===== src/rtl/multicycle_control_unit_p.sv =====
//==============================================================================
// Module   : multicycle_control_unit_p
// Purpose  : Multicycle CPU control FSM with handshake memory timeout and trap.
//            Optional performance counters are enabled by CTRL_PERF_CNT_EN.
// Revision : 1.0 - initial release
//==============================================================================
`default_nettype none

module multicycle_control_unit_p #(
  parameter int OPW         = 5,
  parameter int ALUW        = 3,
  parameter int MEM_TIMEOUT = 15,
  parameter int SP_STEP     = 1
) (
  input  logic            clk,
  input  logic            reset,
  input  logic [OPW-1:0]  opcode,
  input  logic            cond_nz,
  input  logic            mem_ready,
  output logic            PCWrite,
  output logic            PCSrc,
  output logic            IRWrite,
  output logic            RegWrite,
  output logic [1:0]      RegDst,
  output logic            MemToReg,
  output logic            mem_req,
  output logic            mem_we,
  output logic [1:0]      AddrSel,
  output logic            ALUSrc,
  output logic            ExtSel,
  output logic [ALUW-1:0] ALUCtrl,
  output logic [7:0]      sp_step,
  output logic            retire,
  output logic            trap,
  output logic [3:0]      state
`ifdef CTRL_PERF_CNT_EN
  ,
  output logic [31:0]     cycle_cnt,
  output logic [31:0]     instr_cnt
`endif
);

  localparam int OP_ADD  = 0;
  localparam int OP_SRA  = 5;
  localparam int OP_ADDI = 6;
  localparam int OP_NORI = 9;
  localparam int OP_LUI  = 10;
  localparam int OP_CMOV = 11;
  localparam int OP_JMP  = 12;
  localparam int OP_JAL  = 13;
  localparam int OP_LD   = 14;
  localparam int OP_ST   = 15;
  localparam int OP_PUSH = 16;
  localparam int OP_POP  = 17;

  typedef enum logic [3:0] {
    S_FETCH   = 4'd0,
    S_DECODE  = 4'd1,
    S_EXEC    = 4'd2,
    S_WB_RI   = 4'd3,
    S_MEM_RD  = 4'd4,
    S_WB_LD   = 4'd5,
    S_MEM_WR  = 4'd6,
    S_STK_WR  = 4'd7,
    S_STK_DEC = 4'd8,
    S_STK_RD  = 4'd9,
    S_POP_WB  = 4'd10,
    S_STK_INC = 4'd11,
    S_JUMP    = 4'd12,
    S_TRAP    = 4'd13
  } state_t;

  state_t      r_state;
  state_t      w_next;
  logic [7:0]  r_wait_cnt;
  logic        w_alu_r;
  logic        w_alu_i;
  logic        w_is_lui;
  logic        w_is_cmov;
  logic        w_is_jal;
  logic        w_mem_state;
  logic        w_timeout;
  logic [2:0]  w_alu_code;

  assign w_alu_r   = (opcode >= OPW'(OP_ADD)) && (opcode <= OPW'(OP_SRA));
  assign w_alu_i   = (opcode >= OPW'(OP_ADDI)) && (opcode <= OPW'(OP_NORI));
  assign w_is_lui  = (opcode == OPW'(OP_LUI));
  assign w_is_cmov = (opcode == OPW'(OP_CMOV));
  assign w_is_jal  = (opcode == OPW'(OP_JAL));

  // R-type opcodes map straight onto ALU codes; immediates reuse add/sub/nand/nor.
  always_comb begin
    w_alu_code = 3'b000;
    if (w_alu_r)
      w_alu_code = 3'(opcode - OPW'(OP_ADD));
    else if (w_alu_i)
      w_alu_code = 3'(opcode - OPW'(OP_ADDI));
    else if (w_is_lui || w_is_cmov)
      w_alu_code = 3'b110;
  end

  assign w_mem_state = (r_state == S_FETCH)  || (r_state == S_MEM_RD) ||
                       (r_state == S_MEM_WR) || (r_state == S_STK_WR) ||
                       (r_state == S_STK_RD);
  // Timeout fires on the MEM_TIMEOUT-th consecutive wait cycle; a ready wins.
  assign w_timeout   = w_mem_state && !mem_ready &&
                       (r_wait_cnt == 8'(MEM_TIMEOUT - 1));

  always_comb begin
    w_next = r_state;
    case (r_state)
      S_FETCH:   if (mem_ready) w_next = S_DECODE;
      S_DECODE: begin
        if (opcode == OPW'(OP_JMP) || w_is_jal) w_next = S_JUMP;
        else if (opcode == OPW'(OP_LD))         w_next = S_MEM_RD;
        else if (opcode == OPW'(OP_ST))         w_next = S_MEM_WR;
        else if (opcode == OPW'(OP_PUSH))       w_next = S_STK_WR;
        else if (opcode == OPW'(OP_POP))        w_next = S_STK_RD;
        else if (w_alu_r || w_alu_i || w_is_lui || w_is_cmov)
                                                w_next = S_EXEC;
        else                                    w_next = S_TRAP;
      end
      S_EXEC:    w_next = S_WB_RI;
      S_WB_RI:   w_next = S_FETCH;
      S_MEM_RD:  if (mem_ready) w_next = S_WB_LD;
      S_WB_LD:   w_next = S_FETCH;
      S_MEM_WR:  if (mem_ready) w_next = S_FETCH;
      S_STK_WR:  if (mem_ready) w_next = S_STK_DEC;
      S_STK_DEC: w_next = S_FETCH;
      S_STK_RD:  if (mem_ready) w_next = S_POP_WB;
      S_POP_WB:  w_next = S_STK_INC;
      S_STK_INC: w_next = S_FETCH;
      S_JUMP:    w_next = S_FETCH;
      S_TRAP:    w_next = S_TRAP;
      default:   w_next = S_TRAP;
    endcase
    if (w_timeout)
      w_next = S_TRAP;
  end

  always_ff @(posedge clk) begin
    if (reset) begin
      r_state    <= S_FETCH;
      r_wait_cnt <= 8'd0;
    end else begin
      r_state <= w_next;
      if (w_next != r_state)
        r_wait_cnt <= 8'd0;
      else if (w_mem_state && !mem_ready)
        r_wait_cnt <= r_wait_cnt + 8'd1;
    end
  end

  assign state   = r_state;
  assign sp_step = 8'(SP_STEP);

  // Every strobe is held low while reset is asserted, abandoning any request.
  always_comb begin
    PCWrite  = 1'b0;
    PCSrc    = 1'b0;
    IRWrite  = 1'b0;
    RegWrite = 1'b0;
    RegDst   = 2'b00;
    MemToReg = 1'b0;
    mem_req  = 1'b0;
    mem_we   = 1'b0;
    AddrSel  = 2'b00;
    ALUSrc   = 1'b0;
    ExtSel   = 1'b0;
    ALUCtrl  = '0;
    retire   = 1'b0;
    trap     = 1'b0;
    if (!reset) begin
      case (r_state)
        S_FETCH: begin
          mem_req = 1'b1;
          if (mem_ready) begin
            IRWrite = 1'b1;
            PCWrite = 1'b1;
          end
        end
        S_EXEC: begin
          ALUCtrl = ALUW'(w_alu_code);
          ALUSrc  = w_alu_i || w_is_lui;
          ExtSel  = w_is_lui;
        end
        S_WB_RI: begin
          RegWrite = w_is_cmov ? cond_nz : 1'b1;
          retire   = 1'b1;
        end
        S_MEM_RD: begin
          mem_req = 1'b1;
          AddrSel = 2'b01;
        end
        S_STK_RD: begin
          mem_req = 1'b1;
          AddrSel = 2'b10;
        end
        S_MEM_WR: begin
          mem_req = 1'b1;
          mem_we  = 1'b1;
          AddrSel = 2'b01;
          retire  = mem_ready;
        end
        S_STK_WR: begin
          mem_req = 1'b1;
          mem_we  = 1'b1;
          AddrSel = 2'b10;
        end
        S_WB_LD: begin
          RegWrite = 1'b1;
          MemToReg = 1'b1;
          retire   = 1'b1;
        end
        S_POP_WB: begin
          RegWrite = 1'b1;
          MemToReg = 1'b1;
        end
        S_STK_DEC, S_STK_INC: begin
          RegWrite = 1'b1;
          RegDst   = 2'b01;
          ALUSrc   = 1'b1;
          ALUCtrl  = (r_state == S_STK_DEC) ? ALUW'(3'b001) : ALUW'(3'b000);
          retire   = 1'b1;
        end
        S_JUMP: begin
          PCWrite  = 1'b1;
          PCSrc    = 1'b1;
          retire   = 1'b1;
          RegWrite = w_is_jal;
          RegDst   = w_is_jal ? 2'b10 : 2'b00;
        end
        S_TRAP:  trap = 1'b1;
        default: trap = 1'b0;
      endcase
    end
  end

`ifdef CTRL_PERF_CNT_EN
  always_ff @(posedge clk) begin
    if (reset) begin
      cycle_cnt <= 32'd0;
      instr_cnt <= 32'd0;
    end else begin
      if (r_state != S_TRAP)
        cycle_cnt <= cycle_cnt + 32'd1;
      if (retire)
        instr_cnt <= instr_cnt + 32'd1;
    end
  end
`endif

endmodule

`default_nettype wire


===== config.mk =====
export PLATFORM = asap7
export DESIGN_NAME = multicycle_control_unit_p
export DESIGN_NICKNAME = d
export VERILOG_FILES = /design/src/rtl/multicycle_control_unit_p.sv
export SDC_FILE = /design/constraint.sdc
export NUM_CORES = 1
export LEC_CHECK = 0
export ABC_AREA = 0
export ABC_CLOCK_PERIOD_IN_PS = 280
export BUFFER_PORTS_ARGS = -buffer_cell BUFx2_ASAP7_75t_R
export CAP_MARGIN = 20
export CORE_MARGIN = 2.5
export CORE_UTILIZATION = 25
export CORNER = BC
export DETAILED_ROUTE_END_ITERATION = 16
export GPL_TIMING_DRIVEN = 0
export PLACE_DENSITY = 0.56
export REMOVE_ABC_BUFFERS = 1
export SLEW_MARGIN = 20
export SYNTH_ARGS = -nofsm -noshare
export SYNTH_HDL_FRONTEND = slang
export SYNTH_SLANG_ARGS = --single-unit

===== constraint.sdc =====
# times in ps, capacitances in fF
create_clock -name clk -period 280 [get_ports clk]
set_input_delay 84 -clock clk [delete_from_list [all_inputs] [get_ports clk]]
set_output_delay 84 -clock clk [all_outputs]
set_load 1 [all_outputs]

==> results.ini, run 1 <==
[drt]
route.detailed.drc=0
first_iter_violations=26
vias=1900
ant_nets=0
drt-pass1-iter-count=2
postRouteWirelength_um=572
viasPerCell=6.53
route.detailed.wl_per_inst_um=1.97

[final_layout]
layoutNonFillerInstCount=291
final_nets=237
drive_gt1_share_pct=38.3
fillers=401
area_growth_pct=23.1
multi_input_area_sq_um=13.8
seq_area_sq_um=3.57
antenna_cells=0

[floorplan]
io_pins=39
die_h_um=14.0
die_area_sq_um=196
die_x_um=14.0
start_util_pct=26.2
row_count=32
core_sq_um=77.4

[synth]
synthFlopType=DFFHQNx1
synth-compound-area-share_pct=17.5
ys_seq_area_share_pct=17.2
ys_top_cells_by_count=AND3x1, BUFx2, INVx1
postSynthCellCount=196
synthSimpleGateAreaFrac_pct=45.6
syn_area_sq_um=20.3
synth_xor_area_share_pct=4.09
yosys-top-cells-area=DFFHQNx1, AND3x1, AND4x1, BUFx2, NOR2x1
synthAdderAreaFrac_pct=0
synth_top_area_share_pct=17.2
yosys_warnings=1
yosysMostFrequentCell=AND3x1
synth_comb_area_leader=simple AND/OR/NAND/NOR gates
async_flop_share_pct=0
yosysTopAreaCell=DFFHQNx1
synth.ff_latch_count=12
ys_types=34
synth_area_per_cell_sq_um=0.104

[critical_path]
path_cells=BUFx3, NAND2x1, OR3x1, NOR2x1, AND5x1, OR3x1, BUFx2
crit_path_top_delay_cell=DFFHQNx3
critical_path.most_common_cell=OR3x1
cp_data_required_time_ps=196
critPathMaxFanout=4
worst-path-buf-inv=2
critPathTopFamily=simple AND/OR/NAND/NOR gates
crit_arrival_ps=205
worstSetupEndpointType=primary output
critPathKind=flop to primary output
setup.worst_path.start_class=flop
slowest_delay_ps=52

[sta]
rsz0062_at_grt=yes
tightest_slew_ps=51.8
whs_ps=58.3
relSlewSlack_pct=83.8
setup_violations=3
min_period_ps=289
fin_tns_setup_ps=-25.5
hold_viol=0
fin_worst_skew_ps=1.87
worst_slack_ps=-9.35
fin_crit_sh_pct=103
fmax_mhz=3460
drv_slew=0

[placement]
place_congestion=0.491
dpl.hpwl_um=397
portBuffers=30
place_inst=271
dp_slack_ps=-51.6

[flow_run]
cap_violations=0

[clocking]
cts_buffer_depth=2
path_clk_slew_ps=18
cts.sinks=12
root_buffer=BUFx2
clk_latency_ps=31
numCtsBuffers=3
cts_hold_buf=0
cts-htree-levels=1
cts_tree=built

[global_routing]
grt-ovfl-total=0
grt.total_usage_pct=3.39
grt_pass1_wl_um=868
grt_max_degree=16
grt_pass1_vias=1694

[pwr]
ir_drop_v=0.00318
p_leak_nw=17.0
p_per_area_mw_per_mm2=10700

[hold_path]
hp-class=flop to flop

[run_status]
status=complete, but fails checks
violations=setup timing

## cells in the final DEF (no fill, tap or decap), types with 2 or more instances in the layout
cell,instances
AND2x2,4
AND3x1,20
AND4x1,15
AND4x2,2
AND5x1,4
AO21x1,9
AOI21x1,3
BUFx2,27
BUFx3,16
BUFx4f,3
BUFx6f,4
DFFHQNx1,8
DFFHQNx2,3
INVx1,15
INVx2,3
INVx4,2
NAND2x1,12
NOR2x1,14
OA211x2,5
OA21x2,5
OAI21x1,4
OR2x2,2
OR3x1,13
OR4x1,10
TIELOx1,7
XNOR2x1,2
XNOR2x2,2
## worst min-delay path: stages (launching register included)
cell	delay, ps
DFFHQNx1	41
NAND2x1	7
AND3x1	11
AND4x1	12
## registers in the layout (all words and copies together), names as in the netlist
register and cells:
r_wait_cnt 8, state 4
## per-layer routing
metal	vias to the layer above	track usage [%]	routed length, um
M5	0	0.328	10
M4	19	2.92	98
M3	130	6.31	261
M1	739	-	-
M2	1012	7.00	201
M7	-	0	0
M6	0	0	0
## worst paths after layout
path | startpoint | to | slack (ps) | cells after the start
max reg2reg | state[0] | r_wait_cnt[0] | 8 | 10
min reg2reg | r_wait_cnt[6] | r_wait_cnt[6] | 58 | 3
min | r_wait_cnt[6] | r_wait_cnt[6] | 58 | 3
max | state[0] | ALUSrc | -9 | 7
## report_power, final
group / switching (W) / internal [W]
clock network: 0.0000238 / 0.0000230
registers: 0.00000534 / 0.0000711
logic: 0.0000797 / 0.0000643
## logic make-up (layout without fill, tap and decap cells)
| family | after synthesis | count (layout) |
|---|---|---|
| buffers and inverters | 46 | 71 |
| AND/OR/NAND/NOR | 99 | 99 |
| flip-flops | 12 | 12 |
| AO/OA/AOI/OAI | 32 | 32 |
| other | 2 | 8 |
| XOR/XNOR | 5 | 5 |
## cell type report
cell class / count / area share, %
Multi-Input combinational cell: 136 / 55.3
Sequential cell: 12 / 14.3
Tap cell: 64 / 7.47
Inverter: 21 / 4.32
Timing Repair Buffer: 46 / 15.9
Clock buffer: 4 / 1.34
Tie cell: 8 / 1.40
## metrics by stage
stage          instance area [sq um]  power [W]  utilization, %
2_1_floorplan                   18.5   0.000176               -
3_5_place_dp                    22.5   0.000204            29.1
6_report                        25.0   0.000267            32.3
4_1_cts                         24.8   0.000266            32.0
3_3_place_gp                    22.5   0.000204            29.1
5_1_grt                         25.0   0.000277            32.3
## repair_timing
| action | in CTS | in global routing |
|---|---|---|
| setup endpoints to repair | 21 | 8 |
| gates resized for setup | 22 | 3 |
| pin swaps | 5 | 1 |
| setup buffers | 14 | 2 |
Power figures use the tool's default switching activity.
==> inputs of run 2 (changes only) <==
CTS_BUF_LIST = BUFx16f_ASAP7_75t_R   (was unset)
CTS_CLUSTER_SIZE = 10   (was unset)
==> results.ini, run 2 (same netlist as run 1, synthesis figures left out) <==
[clocking]
cts_hold_buf=0
cts-htree-levels=1
path_clk_slew_ps=7
numCtsBuffers=3
cts_buffer_depth=2
clk_latency_ps=28
root_buffer=BUFx16f
cts_tree=built
cts.sinks=12

[pwr]
swShare_pct=33.2
p_int_w=0.000237
p_leak_nw=17.9
power.share.clock_pct=37.1
p_comb_share_pct=40.9
p_per_area_mw_per_mm2=13700
ir_drop_v=0.00613
netSwitchingPower_w=0.000117
p_seq_share_pct=21.9

[run_status]
violations=setup timing
status=complete, but fails checks

[global_routing]
grt_max_degree=16
grt.total_usage_pct=3.40
grt_pass1_vias=1715
grt-ovfl-total=0
gr-usage-m4_pct=2.90
grt_pass1_wl_um=870
grt_busiest_layer=M2
use_m3_pct=6.19
m2_usage_pct=7.16

[sta]
drv_slew=0
fmax_mhz=3530
relSlewSlack_pct=84.0
setup_violations=2
hold_viol=0
rsz0062_at_grt=yes
min_period_ps=283
whs_ps=58.4
fin_crit_sh_pct=101
fin_tns_setup_ps=-5.58
worst_slack_ps=-3.37
fin_worst_skew_ps=1.27
tightest_slew_ps=51.1

[hold_path]
worstHoldStart=r_wait_cnt[6]
hp-class=flop to flop

[floorplan]
die_area_sq_um=196
row_count=32
die_x_um=14.0
start_util_pct=26.2
die_h_um=14.0
core_sq_um=77.4
io_pins=39

[final_layout]
layout_commonest_cell=BUFx2
largest_register_ffs=8
antenna_cells=0
layout_common_cells=BUFx2, AND3x1, INVx1, AND4x1
final_nets=236
drive_gt1_share_pct=38.1
regMostFlops=r_wait_cnt
fin_area_sq_um=25.9
area_growth_pct=27.6

[drt]
route.detailed.wl_per_inst_um=1.96
route.detailed.drc=0
first_iter_violations=45
ant_nets=0
drt-pass1-iter-count=4
vias=1871
viasPerCell=6.45
postRouteWirelength_um=568

[critical_path]
crit_arrival_ps=199
r2r-end=r_wait_cnt[0]
setup.worst_path.start_class=flop
reg2reg_from=state[0]
r2r_slack_ps=10
cp_data_required_time_ps=196
critPathKind=flop to primary output
worstRegToRegCells=10
worstSetupEndpointType=primary output
crit_end=ALUSrc
crit_start=state[0]
critPathMaxFanout=4

[placement]
place_congestion=0.491
place_area_sq_um=22.5
dpl.hpwl_um=397
portBuffers=30

[flow_run]
cap_violations=0

## run 2: cell types whose count changed in the layout (fill, tap and decap cells not counted)
cell | previous run | this run
BUFx12f | 0 | 2
BUFx16f | 0 | 3
BUFx2 | 27 | 23
BUFx3 | 16 | 14
BUFx4f | 3 | 4
BUFx6f | 4 | 2
INVx2 | 3 | 4
## run 2: power by group through the flow
stage	clock network, W	registers [W]	logic [W]
floorplan	0	0.0000884	0.0000873
global placement	0	0.0000911	0.000113
detailed placement	0	0.0000912	0.000113
CTS	0.000132	0.0000775	0.000145
global route	0.000135	0.0000777	0.000152
finish	0.000131	0.0000776	0.000145
## run 2: worst min path at each step
| stage | to | slack, ps | cells past startpoint |
|---|---|---|---|
| 2_1_floorplan | r_wait_cnt[6] | 56 | 3 |
| 3_5_place_dp | r_wait_cnt[3] | 58 | 3 |
| 5_1_grt | r_wait_cnt[6] | 61 | 3 |
| 6_report | r_wait_cnt[6] | 58 | 3 |
| 4_1_cts | r_wait_cnt[3] | 58 | 3 |
| 3_3_place_gp | r_wait_cnt[3] | 58 | 3 |
## run 2: worst max-delay path: stages, from the launching register on
cell and delay, ps:
DFFHQNx3 49, BUFx3 17, NAND2x1 8, OR3x1 24, NOR2x1 14, AND5x1 33, OR3x1 13, BUFx2 13
## run 2: final cells by class
class	instances	area [sq um]
Clock inverter	1	0.0583
Inverter	21	1.08
Sequential cell	12	3.57
Tie cell	8	0.350
Fill cell	397	51.6
Tap cell	64	1.87
Clock buffer	3	0.962
Multi-Input combinational cell	136	13.8
Timing Repair Buffer	45	4.18
## run 2: what timing repair did
action | 4_1_cts | 5_1_grt
setup buffers | 15 | 0
endpoints found under the setup margin | 21 | 4
pin swaps | 8 | 1
resized for setup | 28 | 2
## run 2: routing by layer
| layer | vias up | part of all wire, % | wire length [um] |
|---|---|---|---|
| M1 | 735 | - | - |
| M2 | 987 | 35 | 196 |
| M4 | 18 | 18 | 100 |
| M6 | 0 | 0 | 0 |
| M3 | 131 | 46 | 260 |
| M5 | 0 | 1.8 | 10 |
| M7 | - | 0 | 0 |
## run 2: through the flow
step	utilization, %	worst slack (ps)	instances	power [W]
final	33.4	-3.37	290	0.000354
after global routing	33.4	-7.34	290	0.000364
after CTS	33.4	-3.77	290	0.000355
after detailed placement	29.1	-51.6	271	0.000204
after global placement	29.1	-52.3	271	0.000204
after floorplan	-	-15.5	177	0.000176
